This run uses the IHP SG13G2 PDK with a modified .lib file. The gates' delay, capacitance and power values were changed, so the results differ from those of the original IHP SG13G2. The other PDK files (.lef, .gds, wire RC) are unchanged.

[config.mk]
export PLATFORM = ihp-sg13g2
export DESIGN_NAME = fastram_ctrl
export DESIGN_NICKNAME = d
export VERILOG_FILES = /design/src/rtl/fastram_pkg.sv /design/src/rtl/fastram_decode.sv /design/src/rtl/fastram_ctrl.sv
export SDC_FILE = /design/constraint.sdc
export NUM_CORES = 1
export LEC_CHECK = 0
export BUFFER_PORTS_ARGS = -buffer_cell sg13g2_buf_2
export CORE_AREA = 18 18 81 84
export CTS_BUF_LIST = sg13g2_buf_8
export CTS_CLUSTER_SIZE = 8
export DETAILED_ROUTE_END_ITERATION = 10
export DIE_AREA = 0 0 99 102
export LIB_FILES = /design/modified/sg13g2_stdcell_typ_1p20V_25C.lib
export PLACE_DENSITY = 0.75
export SLEW_MARGIN = 30
export SYNTH_ARGS = -nofsm -noshare
export SYNTH_HDL_FRONTEND = slang
export SYNTH_SLANG_ARGS = --single-unit
[constraint.sdc]
create_clock -name CLKCPU -period 1.6 [get_ports CLKCPU]
set_input_delay 0.16 -clock CLKCPU [delete_from_list [all_inputs] [get_ports CLKCPU]]
set_output_delay 0.16 -clock CLKCPU [all_outputs]
set_load 0.01 [all_outputs]
[src/rtl/fastram_pkg.sv]
// Shared types for the Fast RAM sequencer: FSM states, bank limits and the registered output bundle.
// drive_cycle() builds the output bundle for one clock of an active SRAM cycle.
package fastram_pkg;

    typedef enum logic [1:0] {
        ST_IDLE,
        ST_ACCESS,
        ST_ACK,
        ST_RECOVER
    } state_t;

    localparam int         BANKS_4MB = 2;
    localparam int         BANKS_8MB = 4;
    localparam logic [2:0] CPU_SPACE = 3'b111;

    typedef struct packed {
        logic [3:0] ce_n;
        logic       oe_n;
        logic       we_n;
        logic       ub_n;
        logic       lb_n;
        logic       dtack_n;
        logic       dtack_oe;
        logic       ram_access;
    } ram_out_t;

    localparam ram_out_t OUT_IDLE = '{
        ce_n:       4'hF,
        oe_n:       1'b1,
        we_n:       1'b1,
        ub_n:       1'b1,
        lb_n:       1'b1,
        dtack_n:    1'b1,
        dtack_oe:   1'b0,
        ram_access: 1'b0
    };

    // WE only when a write has at least one byte lane strobed.
    function automatic ram_out_t drive_cycle(input logic [1:0] bank,
                                             input logic       rw_n,
                                             input logic       uds_n,
                                             input logic       lds_n);
        ram_out_t o;
        o            = OUT_IDLE;
        o.ce_n[bank] = 1'b0;
        o.oe_n       = ~rw_n;
        o.we_n       = rw_n | (uds_n & lds_n);
        o.ub_n       = uds_n;
        o.lb_n       = lds_n;
        o.dtack_oe   = 1'b1;
        o.ram_access = 1'b1;
        return o;
    endfunction

endpackage

[src/rtl/fastram_decode.sv]
// Combinational address decode of a CPU cycle against the autoconfig base; 3-bit modulo offset so the window wraps.
// Zero latency, no backpressure: the controller only samples hit/bank while idle.
module fastram_decode
    import fastram_pkg::*;
(
    input  logic       as_n,
    input  logic [2:0] fc,
    input  logic [2:0] a_high,
    input  logic [2:0] base_ram,
    input  logic       configured_n,
    input  logic       jp6,
    output logic       hit,
    output logic [1:0] bank
);

    logic [2:0] off;
    logic [3:0] limit;

    always_comb begin
        off   = a_high - base_ram;
        limit = jp6 ? 4'(BANKS_8MB) : 4'(BANKS_4MB);
        hit   = ~as_n & ~configured_n & (fc != CPU_SPACE) & ({1'b0, off} < limit);
        bank  = off[1:0];
    end

endmodule

[src/rtl/fastram_ctrl.sv]
// Fast RAM cycle sequencer: chip select/strobes one clock after decode, DTACK WAIT_STATES clocks later.
// No backpressure; the CPU ends each cycle by raising AS, then RECOVERY idle clocks block the next decode.
module fastram_ctrl
    import fastram_pkg::*;
#(
    parameter int WAIT_STATES = 1,
    parameter int RECOVERY    = 1,
    parameter int CNT_W       = 3
) (
    input  logic       CLKCPU,
    input  logic       RESET,
    input  logic       AS_CPU_n,
    input  logic       UDS_n,
    input  logic       LDS_n,
    input  logic       RW_n,
    input  logic [2:0] FC,
    input  logic [2:0] A_HIGH,
    input  logic [2:0] BASE_RAM,
    input  logic       RAM_CONFIGURED_n,
    input  logic       JP6,
    output logic [3:0] RAM_CE_n,
    output logic       RAM_OE_n,
    output logic       RAM_WE_n,
    output logic       RAM_UB_n,
    output logic       RAM_LB_n,
    output logic       DTACK_n,
    output logic       DTACK_OE,
    output logic       RAM_ACCESS
);

    localparam logic [CNT_W-1:0] WS_CNT  = CNT_W'(WAIT_STATES);
    localparam logic [CNT_W-1:0] REC_CNT = CNT_W'(RECOVERY);
    localparam logic [CNT_W-1:0] ONE     = CNT_W'(1);

    state_t           state_q, state_d;
    logic [CNT_W-1:0] cnt_q, cnt_d;
    logic [1:0]       bank_q, bank_d;
    logic             rw_q, rw_d;
    ram_out_t         out_q, out_d;

    logic             dec_hit;
    logic [1:0]       dec_bank;

    fastram_decode u_decode (
        .as_n         (AS_CPU_n),
        .fc           (FC),
        .a_high       (A_HIGH),
        .base_ram     (BASE_RAM),
        .configured_n (RAM_CONFIGURED_n),
        .jp6          (JP6),
        .hit          (dec_hit),
        .bank         (dec_bank)
    );

    always_comb begin
        state_d = state_q;
        cnt_d   = cnt_q;
        bank_d  = bank_q;
        rw_d    = rw_q;
        out_d   = OUT_IDLE;
        case (state_q)
            ST_IDLE: begin
                if (dec_hit) begin
                    bank_d = dec_bank;
                    rw_d   = RW_n;
                    out_d  = drive_cycle(dec_bank, RW_n, UDS_n, LDS_n);
                    if (WS_CNT == '0) begin
                        state_d       = ST_ACK;
                        cnt_d         = '0;
                        out_d.dtack_n = 1'b0;
                    end else begin
                        state_d = ST_ACCESS;
                        cnt_d   = WS_CNT;
                    end
                end
            end
            ST_ACCESS, ST_ACK: begin
                // AS going high ends the cycle whether or not DTACK was reached (abort/retry).
                if (AS_CPU_n) begin
                    if (REC_CNT == '0) begin
                        state_d = ST_IDLE;
                        cnt_d   = '0;
                    end else begin
                        state_d = ST_RECOVER;
                        cnt_d   = REC_CNT;
                    end
                end else begin
                    out_d = drive_cycle(bank_q, rw_q, UDS_n, LDS_n);
                    if (state_q == ST_ACK || cnt_q <= ONE) begin
                        state_d       = ST_ACK;
                        cnt_d         = '0;
                        out_d.dtack_n = 1'b0;
                    end else begin
                        cnt_d = cnt_q - ONE;
                    end
                end
            end
            ST_RECOVER: begin
                if (cnt_q <= ONE) begin
                    state_d = ST_IDLE;
                    cnt_d   = '0;
                end else begin
                    cnt_d = cnt_q - ONE;
                end
            end
            default: begin
                state_d = ST_IDLE;
                cnt_d   = '0;
            end
        endcase
    end

    always_ff @(posedge CLKCPU) begin
        if (RESET) begin
            state_q <= ST_IDLE;
            cnt_q   <= '0;
            bank_q  <= '0;
            rw_q    <= 1'b1;
            out_q   <= OUT_IDLE;
        end else begin
            state_q <= state_d;
            cnt_q   <= cnt_d;
            bank_q  <= bank_d;
            rw_q    <= rw_d;
            out_q   <= out_d;
        end
    end

    assign RAM_CE_n   = out_q.ce_n;
    assign RAM_OE_n   = out_q.oe_n;
    assign RAM_WE_n   = out_q.we_n;
    assign RAM_UB_n   = out_q.ub_n;
    assign RAM_LB_n   = out_q.lb_n;
    assign DTACK_n    = out_q.dtack_n;
    assign DTACK_OE   = out_q.dtack_oe;
    assign RAM_ACCESS = out_q.ram_access;

endmodule

[ihp-sg13g2_excerpts/config.mk]
# From ihp-sg13g2/config.mk (excerpt)
# The design's config.mk overrides what is set with ?=.
export DONT_USE_CELLS += \
sg13g2_lgcp_1 \
sg13g2_sighold \
sg13g2_slgcp_1 \
sg13g2_dfrbp_2
export CORE_MARGIN ?= 17.5
export PLACE_DENSITY ?= 0.65
export MIN_ROUTING_LAYER    ?= Metal2
export MAX_ROUTING_LAYER    ?= Metal5
[ihp-sg13g2_excerpts/tech.lef]
# From ihp-sg13g2/lef/sg13g2_tech.lef (excerpt)
LAYER Metal1
  TYPE ROUTING ;
  DIRECTION HORIZONTAL ;
  PITCH 0.42 ;
  WIDTH 0.16 ;
END Metal1
LAYER Metal2
  TYPE ROUTING ;
  DIRECTION VERTICAL ;
  PITCH 0.48 ;
  WIDTH 0.20 ;
END Metal2
LAYER Metal3
  TYPE ROUTING ;
  DIRECTION HORIZONTAL ;
  PITCH 0.42 ;
  WIDTH 0.20 ;
END Metal3
LAYER Metal4
  TYPE ROUTING ;
  DIRECTION VERTICAL ;
  PITCH 0.48 ;
  WIDTH 0.20 ;
END Metal4
LAYER Metal5
  TYPE ROUTING ;
  DIRECTION HORIZONTAL ;
  PITCH 0.42 ;
  WIDTH 0.20 ;
END Metal5
# From ihp-sg13g2/lef/sg13g2_stdcell.lef (excerpt)
SITE CoreSite
  CLASS CORE ;
  SIZE 0.48 BY 3.78 ;
END CoreSite
[ihp-sg13g2_excerpts/setRC.tcl]
# From ihp-sg13g2/setRC.tcl (excerpt)
# kohm/um and pF/um, for estimates until the routed wires are extracted.
set_layer_rc -layer Metal2 -resistance 2.53519E-03 -capacitance 1.69121E-04
set_layer_rc -layer Metal3 -resistance 1.54329E-03 -capacitance 1.82832E-04
set_layer_rc -layer Metal4 -resistance 6.31424E-04 -capacitance 1.66454E-04
set_layer_rc -layer Metal5 -resistance 6.84051E-04 -capacitance 8.57431E-05
set_wire_rc -signal -resistance 2.07259E-03 -capacitance 1.73072E-04
set_wire_rc -clock -resistance 2.48603E-03 -capacitance 1.44812E-04
[ihp-sg13g2_excerpts/modified/cells.lib]
/* modified .lib: these are not the original PDK's values */
/* Excerpt of the modified library that the flow read. It holds, for a selection of cell families,
   the type with the most instances after synthesis of the first run. Some cells of the worst setup
   path after synthesis of the first run are included. Some of that path's arcs have their delay
   table, with only the index points near the path's slews and loads. The other tables are samples,
   cut to their first index points. Other cells, attributes and tables are omitted. */
/* /design/modified/sg13g2_stdcell_typ_1p20V_25C.lib (modified) */
library (sg13g2_stdcell_typ_1p20V_25C) {
  delay_model : table_lookup;
  capacitive_load_unit (1,pf);
  leakage_power_unit : "1pW";
  time_unit : "1ns";
  voltage_unit : "1V";
  nom_voltage : 1.2;
  power_lut_template (POWER_7x7ds1) {
    variable_1 : input_transition_time;
    variable_2 : total_output_net_capacitance;
  }
  lu_table_template (TIMING_DELAY_7x7ds1) {
    variable_1 : input_net_transition;
    variable_2 : total_output_net_capacitance;
  }
  power_lut_template (passive_POWER_7x1ds1) {
    variable_1 : input_transition_time;
  }
  cell (sg13g2_a22oi_1) {
    area : 10.8486;
    cell_leakage_power : 159.695;
    pin (Y) {
      direction : "output";
      function : "!((A1*A2)+(B1*B2))";
      timing () {
        related_pin : "A1";
        timing_sense : negative_unate;
        timing_type : combinational;
        cell_rise (TIMING_DELAY_7x7ds1) {
          index_1 ("0.0186, 0.0966");
          index_2 ("0.001, 0.0234, 0.039");
          values ( \
            "0.0378527, 0.129885, 0.193019", \
            "0.0574196, 0.153199, 0.216594" \
          );
        }
      }
    }
    pin (A1) {
      direction : "input";
      capacitance : 0.00229667;
    }
    pin (A2) {
      direction : "input";
      capacitance : 0.00229081;
    }
    pin (B1) {
      direction : "input";
      capacitance : 0.00224802;
    }
    pin (B2) {
      direction : "input";
      capacitance : 0.00223139;
    }
  }
  cell (sg13g2_and2_1) {
    area : 9.072;
    cell_leakage_power : 268.34;
    pin (X) {
      direction : "output";
      function : "(A*B)";
      timing () {
        related_pin : "A";
        timing_sense : positive_unate;
        timing_type : combinational;
        cell_rise (TIMING_DELAY_7x7ds1) {
          index_1 ("0.0186, 0.0966, 0.174");
          index_2 ("0.001, 0.0234, 0.039");
          values ( \
            "0.0583418, 0.118872, 0.157331", \
            "0.0866687, 0.148056, 0.186447", \
            "0.105258, 0.167372, 0.205962" \
          );
        }
      }
    }
    pin (A) {
      direction : "input";
      capacitance : 0.00188149;
    }
    pin (B) {
      direction : "input";
      capacitance : 0.00187673;
    }
  }
  cell (sg13g2_buf_1) {
    area : 7.2576;
    cell_leakage_power : 123.555;
    pin (X) {
      direction : "output";
      function : "A";
      timing () {
        related_pin : "A";
        timing_sense : positive_unate;
        timing_type : combinational;
        cell_rise (TIMING_DELAY_7x7ds1) {
          index_1 ("0.0186, 0.0966, 0.174");
          index_2 ("0.001, 0.0234, 0.039");
          values ( \
            "0.052683, 0.122234, 0.168424", \
            "0.0879528, 0.158182, 0.204448", \
            "0.110015, 0.181026, 0.227204" \
          );
        }
      }
    }
    pin (A) {
      direction : "input";
      capacitance : 0.00187861;
    }
  }
  cell (sg13g2_dfrbpq_1) {
    area : 48.9888;
    cell_leakage_power : 1143.56;
    pin (Q) {
      direction : "output";
      function : "IQ";
      timing () {
        related_pin : "CLK";
        timing_sense : non_unate;
        timing_type : rising_edge;
        cell_rise (TIMING_DELAY_7x7ds1) {
          index_1 ("0.0186, 0.0966, 0.174");
          index_2 ("0.001, 0.0234");
          values ( \
            "0.171943, 0.243712", \
            "0.213271, 0.285672", \
            "0.241507, 0.313775" \
          );
        }
      }
    }
    pin (CLK) {
      direction : "input";
      capacitance : 0.00293586;
      internal_power () {
        rise_power (passive_POWER_7x1ds1) {
          index_1 ("0.0186, 0.0966");
          values ( \
            "0.0102735, 0.00991427" \
          );
        }
      }
    }
    pin (D) {
      direction : "input";
      capacitance : 0.0015048;
    }
    pin (RESET_B) {
      direction : "input";
      capacitance : 0.00539186;
    }
    ff (IQ,IQN) {
      clear : "RESET_B'";
      clocked_on : "CLK";
      next_state : "D";
    }
  }
  cell (sg13g2_inv_1) {
    area : 5.4432;
    cell_leakage_power : 67.4134;
    pin (Y) {
      direction : "output";
      function : "!(A)";
      timing () {
        related_pin : "A";
        timing_sense : negative_unate;
        timing_type : combinational;
        cell_rise (TIMING_DELAY_7x7ds1) {
          index_1 ("0.0186, 0.0966, 0.174");
          index_2 ("0.001, 0.0234, 0.039");
          values ( \
            "0.0226212, 0.0933866, 0.140951", \
            "0.0438167, 0.140117, 0.189576", \
            "0.0544052, 0.177133, 0.232361" \
          );
        }
      }
    }
    pin (A) {
      direction : "input";
      capacitance : 0.00275275;
    }
  }
  cell (sg13g2_nand2b_1) {
    area : 9.072;
    cell_leakage_power : 304.825;
    pin (Y) {
      direction : "output";
      function : "!(!A_N*B)";
      internal_power () {
        related_pin : "B";
        rise_power (POWER_7x7ds1) {
          index_1 ("0.0186, 0.0966");
          index_2 ("0.001, 0.0234");
          values ( \
            "0.00160929, 0.0017299", \
            "0.00149534, 0.001626" \
          );
        }
      }
    }
    pin (A_N) {
      direction : "input";
      capacitance : 0.00244398;
    }
    pin (B) {
      direction : "input";
      capacitance : 0.00329765;
    }
  }
  cell (sg13g2_nand4_1) {
    area : 10.8864;
    pin (Y) {
      direction : "output";
      function : "!(A*B*C*D)";
      timing () {
        related_pin : "B";
        timing_sense : negative_unate;
        timing_type : combinational;
        cell_fall (TIMING_DELAY_7x7ds1) {
          index_1 ("0.0966, 0.174, 0.3294");
          index_2 ("0.001, 0.0234");
          values ( \
            "0.103902, 0.300911", \
            "0.123624, 0.333407", \
            "0.15212, 0.392506" \
          );
        }
      }
    }
    pin (A) {
      direction : "input";
      capacitance : 0.00312942;
    }
    pin (B) {
      direction : "input";
      capacitance : 0.00328127;
    }
    pin (C) {
      direction : "input";
      capacitance : 0.00330169;
    }
    pin (D) {
      direction : "input";
      capacitance : 0.00326928;
    }
  }
  cell (sg13g2_nor2_1) {
    area : 7.2576;
    cell_leakage_power : 124.385;
    pin (Y) {
      direction : "output";
      function : "!(A+B)";
      timing () {
        related_pin : "A";
        timing_sense : negative_unate;
        timing_type : combinational;
        cell_rise (TIMING_DELAY_7x7ds1) {
          index_1 ("0.0186, 0.0966");
          index_2 ("0.001, 0.0234");
          values ( \
            "0.0457232, 0.18848", \
            "0.0715156, 0.222404" \
          );
        }
      }
    }
    pin (A) {
      direction : "input";
      capacitance : 0.00297987;
    }
    pin (B) {
      direction : "input";
      capacitance : 0.00286068;
    }
  }
  cell (sg13g2_o21ai_1) {
    area : 9.072;
    cell_leakage_power : 222.886;
    pin (Y) {
      direction : "output";
      function : "!((A1+A2)*B1)";
      timing () {
        related_pin : "A2";
        timing_sense : negative_unate;
        timing_type : combinational;
        cell_rise (TIMING_DELAY_7x7ds1) {
          index_1 ("0.0186, 0.0966, 0.174");
          index_2 ("0.001, 0.0234, 0.039");
          values ( \
            "0.0678412, 0.250982, 0.375534", \
            "0.101961, 0.292311, 0.417271", \
            "0.125909, 0.332682, 0.45815" \
          );
        }
        cell_fall (TIMING_DELAY_7x7ds1) {
          index_1 ("0.0966, 0.174");
          index_2 ("0.001, 0.0234");
          values ( \
            "0.0725761, 0.19574", \
            "0.0873147, 0.229276" \
          );
        }
      }
      internal_power () {
        related_pin : "B1";
        rise_power (POWER_7x7ds1) {
          index_1 ("0.0186, 0.0966, 0.174");
          index_2 ("0.001, 0.0234");
          values ( \
            "0.00144996, 0.00188966", \
            "0.00131865, 0.00168758", \
            "0.0014456, 0.00156373" \
          );
        }
      }
    }
    pin (A1) {
      direction : "input";
      capacitance : 0.00286582;
    }
    pin (A2) {
      direction : "input";
      capacitance : 0.00283951;
    }
    pin (B1) {
      direction : "input";
      capacitance : 0.00272819;
    }
  }
  cell (sg13g2_or2_1) {
    area : 9.072;
    cell_leakage_power : 244.726;
    pin (X) {
      direction : "output";
      function : "(A+B)";
      timing () {
        related_pin : "A";
        timing_sense : positive_unate;
        timing_type : combinational;
        cell_rise (TIMING_DELAY_7x7ds1) {
          index_1 ("0.0186, 0.0966");
          index_2 ("0.001, 0.0234");
          values ( \
            "0.0484754, 0.105213", \
            "0.0804361, 0.137624" \
          );
        }
      }
    }
    pin (A) {
      direction : "input";
      capacitance : 0.00271563;
    }
    pin (B) {
      direction : "input";
      capacitance : 0.00252683;
    }
  }
  cell (sg13g2_tiehi) {
    area : 7.2576;
    cell_leakage_power : 138.197;
    pin (L_HI) {
      direction : "output";
      function : "1";
    }
  }
  cell (sg13g2_xnor2_1) {
    area : 14.5152;
    cell_leakage_power : 331.104;
    pin (Y) {
      direction : "output";
      function : "!(A^B)";
      timing () {
        related_pin : "A";
        timing_sense : non_unate;
        timing_type : combinational;
        cell_rise (TIMING_DELAY_7x7ds1) {
          index_1 ("0.0186, 0.0966, 0.174");
          index_2 ("0.001, 0.0234");
          values ( \
            "0.0609236, 0.208785", \
            "0.0917703, 0.244813", \
            "0.110933, 0.275931" \
          );
        }
      }
      timing () {
        related_pin : "B";
        timing_sense : non_unate;
        timing_type : combinational;
        cell_rise (TIMING_DELAY_7x7ds1) {
          index_1 ("0.174, 0.3294");
          index_2 ("0.001, 0.0234, 0.039");
          values ( \
            "0.10437, 0.280557, 0.382792", \
            "0.131273, 0.347758, 0.459431" \
          );
        }
      }
    }
    pin (A) {
      direction : "input";
      capacitance : 0.00404769;
    }
    pin (B) {
      direction : "input";
      capacitance : 0.00366358;
    }
  }
}
(results with the modified .lib)
# --- Yosys cells after proc, flatten, opt, wreduce, memory -nomap -nowiden ---
# Cells that the tools add are included.
classes:
  eq_ne: 7
  reduce_logical: 7
  mux: 19
  bitwise_logic: 12
  magnitude_cmp: 6
  n_addsub: 2
ops:
  columns: ["op", "n"]
  rows:
  - ["two-way mux 11 bit", 2]
  - ["case mux 11 bit (2 select lines)", 1]
  - ["two-way mux 3 bit", 5]
  - ["case mux 3 bit (3 select lines)", 1]
  - ["two-way mux 2 bit", 4]
  - ["NOT 4 bit", 2]
  - ["less-than comparator 2 x 3 -> 1 bit, second input constant", 2]
  - ["!= test 3 bit, second input constant", 2]
  - ["case mux 2 bit (3 select lines)", 1]
  - ["bitwise AND 1 bit", 4]
  - ["demux 1 bit (select 2 bit)", 2]
  - ["equality test 2 bit, second input constant", 2]
  - ["greater-or-equal comparator 2 x 1 -> 1 bit, second input constant", 2]
  - ["less-than comparator 3 x 4 -> 1 bit", 1]
  - ["!= test 2 bit, second input constant", 2]
  - ["NOT 1 bit", 4]
  - ["<= comparator 3 x 1 -> 1 bit, second input constant", 1]
  - ["two-way mux 1 bit", 3]
  - ["AND reduction 3 bit", 1]
  - ["subtractor 3 x 1 -> 3 bit, second input constant", 1]
  - ["subtractor 3 bit", 1]
  - ["equality test 2 x 1 -> 1 bit, second input constant", 1]
  - ["logical AND 1 bit", 2]
  - ["logical NOT 2 bit", 1]
  - ["4 further kinds", 5]
word_totals:
  register_bits: 19
  output_inout_bits: 11
  input_bits: 17
  wordCells: 65

# --- Depth between registers and ports, before layout ---
# Gate-level depths: netlist of the first run.
logic_depth:
  depth_word: 8
  mapped_depth: 7
  ltp_nobuf: 5

# --- Cells and area by module ---
# From an unflattened synthesis of the first run, not the netlist that was laid out.
unflattened:
  hier_cells: 134
  area_unflattened_um2: 1990.3
by_module_without_submodules:
  columns: ["module", "instances", "cells_each", "area_each_um2", "seq_area_each_um2"]
  rows:
  - ["fastram_ctrl", 1, 113, 1781.7, 881.8]
  - ["fastram_decode", 1, 21, 208.7, 0.0]

# --- Least setup slack after synthesis of the first run ---
# OpenSTA, ideal clock, no wires.
synth_timing:
  path_kind: "in2reg"
  startpoint: "in BASE_RAM[1]"
  endpoint: "reg out_q, in the netlist RAM_CE_n[1]"
  n_path_buf: 0
  setup_slack_ps: 406
  arrival_ps: 1036
  path_stages: 5
  setup_ps: 159
  required_time_ps: 1441
  path_cell_list: "xnor2_1 xnor2_1 o21ai_1 o21ai_1 nand4_1"
synth_between:
  elab_chain_len: 8
  elab_cells_between_ends: 11
  classes_between: "add/sub: 1; order compare: 3; mux: 4; bitwise: 2; reduce/logical: 1"
synth_lines:
  columns: ["item", "line", "rtl"]
  rows:
  - ["start, declared", "fastram_ctrl.sv:18", "input logic [2:0] BASE_RAM,"]
  - ["subtractor 3 bit *", "fastram_decode.sv:20", "off = a_high - base_ram;"]
  - ["less-than comparator 2 x 3 -> 1 bit (implied by the code) / greater-or-equal comparator 2 x 1 -> 1 bit (equally long branches)", "fastram_pkg.sv:45", "o.ce_n[bank] = 1'b0;"]
  - ["logical AND 1 bit (implied by the code)", "fastram_pkg.sv:45", null]
  - ["two-way mux 1 bit (implied by the code)", "fastram_pkg.sv:45", null]
  - ["demux 1 bit (select 2 bit)", "fastram_pkg.sv:45", null]
  - ["NOT 4 bit (no line)", null, null]
  - ["two-way mux 11 bit *", "fastram_ctrl.sv:63", "if (dec_hit) begin"]
  - ["case mux 11 bit (2 select lines) *", "fastram_ctrl.sv:61", "case (state_q)"]
  - ["end signal, assigned", "fastram_ctrl.sv:125", "out_q <= out_d;"]
  - ["end, declared", "fastram_ctrl.sv:39", "ram_out_t out_q, out_d;"]
# Every way passes the cells marked *; elsewhere a longest branch is shown, timed or not.
# A chain may end at the register's enable or synchronous reset.

# --- Worst setup path in the final report of the first run ---
layout_timing:
  startpoint: "reg state_q[0]"
  endpoint: "reg out_q, in the netlist RAM_WE_n"
layout_between:
  elab_chain_len: 3
  elab_cells_between_ends: 5
  classes_between: "eq/ne: 2; mux: 1; reduce/logical: 2"
layout_lines:
  columns: ["item", "line", "rtl"]
  rows:
  - ["start, declared", "fastram_ctrl.sv:35", "state_t state_q, state_d;"]
  - ["start signal, assigned", "fastram_ctrl.sv:121", "state_q <= state_d;"]
  - ["equality test 2 bit / equality test 2 x 1 -> 1 bit (equally long branches)", "fastram_ctrl.sv:61", null]
  - ["OR reduction 2 bit", "fastram_ctrl.sv:61", null]
  - ["case mux 11 bit (2 select lines) *", "fastram_ctrl.sv:61", null]
# Marked as above.

# --- Use of the excerpt's cells after synthesis of the first run ---
synth_cells_by_type:
  columns: ["lib_cell", "n", "area_um2"]
  rows:
  - ["dfrbpq_1", 18, 881.8]
  - ["o21ai_1", 14, 127.0]
  - ["nor2_1", 12, 87.1]
  - ["nand2b_1", 10, 90.7]
  - ["a22oi_1", 8, 86.8]
  - ["buf_1", 5, 36.3]
  - ["nand4_1", 4, 43.5]
  - ["and2_1", 4, 36.3]
  - ["xnor2_1", 3, 43.5]
  - ["or2_1", 3, 27.2]
  - ["inv_1", 3, 16.3]
  - ["tiehi", 1, 7.3]
  - ["types not in the excerpt (14)", 40, 395.5]
  - ["total", 125, 1879.4]

# --- Worst setup path after synthesis of the first run, arc by arc ---
# OpenSTA, ideal clock, no wires.
synth_launch:
  path_kind: "in2reg"
  input_arrival_ns: 0.1600
synth_path_arcs:
  columns: ["lib_cell", "pins", "edge_in_out", "input_slew_ns", "fanout", "load_pF", "cell_delay_ns"]
  rows:
  - ["xnor2_1", "A->Y", "fall->rise", 0.0000, 7, 0.0203, 0.1798]
  - ["xnor2_1", "B->Y", "rise->rise", 0.2173, 3, 0.0088, 0.1772]
  - ["o21ai_1", "A2->Y", "rise->fall", 0.1471, 3, 0.0080, 0.1248]
  - ["o21ai_1", "A2->Y", "fall->rise", 0.0827, 6, 0.0192, 0.2493]
  - ["nand4_1", "B->Y", "rise->fall", 0.2594, 1, 0.0015, 0.1445]
synth_path_end:
  arrival_ns: 1.0355
  required_time_ns: 1.4415
  setup_slack_ns: 0.4060

(results with the modified .lib)
==> impl_metrics.ini, run 1 <==
[synthesis]
syn_inst = 125
synth.distinct_cells = 26
seq_area_frac_synth_pct = 46.92
syn-mean-instance-area_um2 = 15.04
synth_warnings = 1
synth-seq-cells = 18
syn_area_um2 = 1880

[cts]
post-cts-setup-buffers = 0
cts_buffers = 5
cts_tree = done
clk_pin_slew_worst_paths_ns = 0.03
clkSinkCount = 18
hold_buffers = 0
cts_max_level = 2
clock-root-buffer = buf_8
cts_resized = 0
cts_buffer_depth = 2
clk_latency_ns = 0.15

[drt]
highest_layer = Metal4
dr_wl_metal4_um = 39
dr.pass1.iters = 4
dr.first_iter.drc_count = 40
post-route-drc-count = 0
viasPerCell = 5.412
totalWireLength_mm = 3.428
wl_metal2_mm = 1.867
ant_nets = 0
vias = 958
wl_per_cell_um = 19.37
wl_metal3_mm = 1.521

[floorplan]
fp.dieW_um = 99
ios = 28
core_area_um2 = 4010
dieArea_um2 = 10100
start_util_pct = 46.88
taps = 0
rows = 17
fp.dieH_um = 102

[final_layout]
final_cell_mix = 27 x buf_2, 18 x dfrbpq_1, 18 x tiehi
mostFrequentLayoutCell = buf_2
diodes = 0
layout-drive-gt1-share_pct = 18.64
fin_util_pct = 59.37
final_nets = 194
area_growth_pct = 26.64
fin_cells = 177

[timing]
max_freq_mhz = 846.0
relSlewSlack_pct = 87.79
final.min_clock_period_ns = 1.182
setup_tns_ns = 0
drv_fanout = 0
finalClockSkew_ns = 0.002413
worstMarginPinSlew_ns = 0.3063
fin_hold_ws_ns = 0.2095
hold_viol = 0
finalCritPeriodShare_pct = 73.87
maxSlewViolCount = 0
final-setup-viol-count = 0
rsz0062_at_grt = no

[worst_hold_path]
hold_depth = 2
hp-class = input pin to flip-flop

[setup_path]
path_common_cell = o21ai_1
path_cells = or2_1, nor4_1, o21ai_1, o21ai_1, nand4_1
cpPeakStageDelay_ns = 0.26
crit_type = flip-flop to flip-flop
cp.required_ns = 1.59
cp_max_fo = 5
worstSetupStartpointType = flip-flop
crit_slowest_cell = o21ai_1
r2r_cells = 5
cp-end-kind = flip-flop
arrival_ns = 1.17

[pwr]
p_per_area_nw_per_um2 = 423.7
power_mw = 1.009
p_leak_nw = 237.1
irDropWorstVdd_mv = 1.470

[placement]
numPortBuffers = 27
place_inst = 170
dp_hpwl_mm = 2.790
gp_congestion = 0.5185

[flow_run]
maxCapViolCount = 0

[grt]
antenna_found_initial = 0
grt_pass1_wl_mm = 5.551
grt_max_degree = 9
grt-ovfl-total = 0
grt_pass1_vias = 962
grtUsageTotal_pct = 5.069

[status]
status = completed
-- registers in the layout (all words and copies together), names as in the netlist --
| register | flops |
|---|---|
| RAM_UB_n | 1 |
| cnt_q | 3 |
| DTACK_n | 1 |
| bank_q | 2 |
| RAM_LB_n | 1 |
| rw_q | 1 |
| RAM_OE_n | 1 |
| DTACK_OE | 1 |
| state_q | 2 |
| RAM_WE_n | 1 |
| RAM_CE_n | 4 |
-- kinds of logic (layout without fill, tap and decap cells) --
kind of cell | after synthesis | in the layout | share of synthesized area [%]
buffers and inverters | 10 | 45 | 3.765
and+or+nand+nor | 60 | 60 | 29.16
other | 1 | 18 | 0.3862
AOI/OAI and AO/OA | 32 | 32 | 16.69
DFF | 18 | 18 | 46.92
xor gates and xnor gates | 4 | 4 | 3.089
-- cells in the mapped netlist --
library cell | n | share of area [%]
and2_1 | 4 | 1.9
nor2_1 | 12 | 4.6
a22oi_1 | 8 | 4.6
nand2_1 | 7 | 2.7
a221oi_1 | 1 | 0.77
a21o_1 | 1 | 0.68
or3_1 | 1 | 0.68
nor2b_1 | 4 | 1.9
buf_1 | 5 | 1.9
xnor2_1 | 3 | 2.3
o21ai_1 | 14 | 6.8
or2_1 | 3 | 1.4
nor4_1 | 2 | 1.2
nor3_1 | 1 | 0.48
tiehi | 1 | 0.39
and3_1 | 2 | 1.4
buf_2 | 2 | 0.97
nand3_1 | 6 | 2.9
nand4_1 | 4 | 2.3
inv_1 | 3 | 0.87
a21oi_1 | 8 | 3.9
nand3b_1 | 3 | 2.0
dfrbpq_1 | 18 | 47
nand2b_1 | 10 | 4.8
or3_2 | 1 | 0.77
xor2_1 | 1 | 0.77
-- path summary, 6_finish.rpt --
check                                              from               endpoint  slack (ns)
worst max-delay path            state_q[0]$_SDFFE_PP0P_    RAM_WE_n$_SDFF_PP1_        0.42
worst min-delay path                              LDS_n    RAM_LB_n$_SDFF_PP1_        0.21
worst max register to register  state_q[0]$_SDFFE_PP0P_    RAM_WE_n$_SDFF_PP1_        0.42
worst min register to register    cnt_q[2]$_SDFFE_PP0P_  cnt_q[2]$_SDFFE_PP0P_        0.31
-- routing by layer --
| layer | vias up | global-route usage, % |
|---|---|---|
| Metal2 | 413 | 12.36 |
| Metal5 | - | 0 |
| Metal4 | 0 | 0 |
| Metal1 | 535 | - |
| Metal3 | 10 | 8.287 |
-- critical path: cells and delay by family, from the launching register on --
family / cells / cell delay (ns)
compound gates: 2 / 0.36
flops: 1 / 0.23
simple gates: 3 / 0.45
-- area by class of cell --
class / count / area (um^2)
Fill cell: 242 / 1629
Clock buffer: 5 / 117.9
Multi-Input combinational cell: 96 / 919.9
Tie cell: 18 / 130.6
Inverter: 3 / 16.33
Clock inverter: 2 / 10.89
Sequential cell: 18 / 881.8
Timing Repair Buffer: 35 / 303.0
-- per-stage QoR --
stage / setup slack, ns / instance area (um^2)
2_1_floorplan: 0.4060 / 2003
3_3_place_gp: 0.3391 / 2252
3_5_place_dp: 0.2824 / 2252
4_1_cts: 0.4343 / 2380
5_1_grt: 0.3052 / 2380
6_report: 0.4180 / 2380
-- report_power, final --
group / switching, mW / internal [mW] / total (mW)
registers: 0.00737 / 0.559 / 0.566
clock network: 0.120 / 0.198 / 0.318
logic: 0.0727 / 0.0515 / 0.124
total: 0.200 / 0.808 / 1.01
Note: power is estimated with default switching activity, not from simulation.
==> run 2, diff against run 1 <==
--- a/config.mk
+++ b/config.mk
@@ -5,6 +5,7 @@
 export SDC_FILE = /design/constraint.sdc
 export NUM_CORES = 1
 export LEC_CHECK = 0
+export ABC_AREA = 1
 export BUFFER_PORTS_ARGS = -buffer_cell sg13g2_buf_2
 export CORE_AREA = 18 18 81 84
 export CTS_BUF_LIST = sg13g2_buf_8
==> constraint.sdc (replaced) <==
create_clock -name CLKCPU -period 1.03 [get_ports CLKCPU]
set_input_delay 0.103 -clock CLKCPU [delete_from_list [all_inputs] [get_ports CLKCPU]]
set_output_delay 0.103 -clock CLKCPU [all_outputs]
set_load 0.01 [all_outputs]
(results with the modified .lib)
==> impl_metrics.ini, run 2 <==
[pwr]
p_leak_nw = 243.1
irDropWorstVdd_mv = 5.102
p_per_area_nw_per_um2 = 681.5
power_mw = 1.615

[final_layout]
fillers = 237
final_nets = 205
final-seq-area_um2 = 881.8
layout-drive-gt1-share_pct = 23.40
finalInstanceArea_um2 = 2370
fin_cells = 188
largest_reg_flops = 4
mostFrequentLayoutCell = buf_2
final_cell_mix = 27 x buf_2, 26 x nand2_1, 21 x inv_1
area_growth_pct = 31.65
multi_input_area_um2 = 782.0
diodes = 0
fin_util_pct = 59.10

[timing]
maxSlewViolCount = 0
setup_tns_ns = 0
relSlewSlack_pct = 91.79
max_freq_mhz = 1090
fin_hold_ws_ns = 0.1696
hold_viol = 0
final-setup-viol-count = 0
finalClockSkew_ns = 0.004926
fin_ws_ns = 0.1122
final.min_clock_period_ns = 0.9178
finalCritPeriodShare_pct = 89.10
worstMarginPinSlew_ns = 0.2059
rsz0062_at_grt = no
drv_fanout = 0

[status]
status = completed

[floorplan]
core_area_um2 = 4010
dieArea_um2 = 10100
taps = 0
fp.dieW_um = 99
fp.dieH_um = 102
rows = 17
start_util_pct = 44.89
ios = 28

[synthesis]
yosysTopAreaCell = dfrbpq_1
synthTopCellsByArea = dfrbpq_1 49%, nand2_1 10%, a21oi_1 10%, inv_1 5.7%, nor2_1 4.0%
syn_inst = 127
synth_warnings = 1
synth.top_cell.area_share_pct = 48.99
syn_area_um2 = 1800
synth-seq-cells = 18
syn-mean-instance-area_um2 = 14.17
yosysMostFrequentCell = nand2_1
synth_common_cells = 26 x nand2_1, 20 x a21oi_1, 19 x inv_1
synth.distinct_cells = 23
synth_ff_type = dfrbpq_1
seq_area_frac_synth_pct = 48.99

[grt]
grt_pass1_vias = 891
antenna_found_initial = 0
grt-ovfl-total = 0
grt_pass1_wl_mm = 5.162
grtUsageTotal_pct = 4.819
grt_max_degree = 9

[drt]
totalWireLength_mm = 3.288
dr.first_iter.drc_count = 61
wl_per_cell_um = 17.49
ant_nets = 0
vias = 915
dr.pass1.iters = 4
post-route-drc-count = 0
viasPerCell = 4.867

[worst_hold_path]
hp-class = input pin to flip-flop

[flow_run]
maxCapViolCount = 0

[placement]
numPortBuffers = 27
place_ws_ns = 0.01931
dp_hpwl_mm = 2.654
gp_congestion = 0.4494
place_inst = 175
placed_area_um2 = 2197

[setup_path]
worstSetupStartpointType = flip-flop
cp_max_fo = 7
cp.required_ns = 1.05
cp-end-kind = flip-flop
arrival_ns = 0.94
crit_type = flip-flop to flip-flop

[cts]
cts_buffer_depth = 2
clk_pin_slew_worst_paths_ns = 0.03
clock-root-buffer = buf_8
cts_buffers = 5
cts_max_level = 2
cts_tree = done
hold_buffers = 0
clk_latency_ns = 0.15
clkSinkCount = 18
==> run 2: cells by family (layout without fill, tap and decap cells) <==
| group | after synthesis | after routing | share of synthesized area, % |
|---|---|---|---|
| AO/OA/AOI/OAI | 29 | 29 | 16.53 |
| AND/OR/NAND/NOR | 54 | 54 | 24.50 |
| flip-flops | 18 | 18 | 48.99 |
| XOR/XNOR | 3 | 3 | 2.419 |
| other | 1 | 18 | 0.4032 |
| buffers and inverters | 22 | 66 | 7.158 |
==> run 2: final cells by class <==
cell class | instances | area share [%]
multi-input combinational | 86 | 33.00
sequential | 18 | 37.21
timing repair buffer | 38 | 13.71
inverter | 21 | 5.130
clock buffer | 5 | 4.977
tie | 18 | 5.513
clock inverter | 2 | 0.4594
==> run 2: critical path, cell delays in order, from the launching register on <==
cell,delay (ns)
dfrbpq_1,0.23
nor2_2,0.13
buf_1,0.11
nand3_1,0.19
nand2_1,0.08
nand2_1,0.06
==> run 2: timing repair <==
| item | in CTS | in global routing |
|---|---|---|
| setup buffers | 0 | 6 |
| gates resized for setup | 0 | 0 |
| setup endpoints to repair | 0 | 1 |
==> run 2: metal layers <==
metal,global-route usage (%),wire length [um]
Metal2,13.35,1966
Metal3,6.615,1260
Metal4,0,61
Metal5,0,0
==> run 2: final timing paths <==
check / from / endpoint / slack [ns] / depth (start not counted)
hold / removal: UDS_n / RAM_UB_n$_SDFF_PP1_ / 0.17 / 3
setup reg to reg: state_q[1]$_SDFFE_PP0P_ / rw_q$_SDFFE_PP1P_ / 0.11 / 5
setup / recovery: state_q[1]$_SDFFE_PP0P_ / rw_q$_SDFFE_PP1P_ / 0.11 / 5
hold reg to reg: cnt_q[1]$_SDFFE_PP0P_ / cnt_q[1]$_SDFFE_PP0P_ / 0.32 / 2
==> run 2: where the power goes <==
| part | total [mW] | switching [mW] | internal (mW) |
|---|---|---|---|
| clock network | 0.498 | 0.190 | 0.308 |
| registers | 0.898 | 0.0129 | 0.885 |
| logic | 0.219 | 0.135 | 0.0848 |
| total | 1.61 | 0.337 | 1.28 |
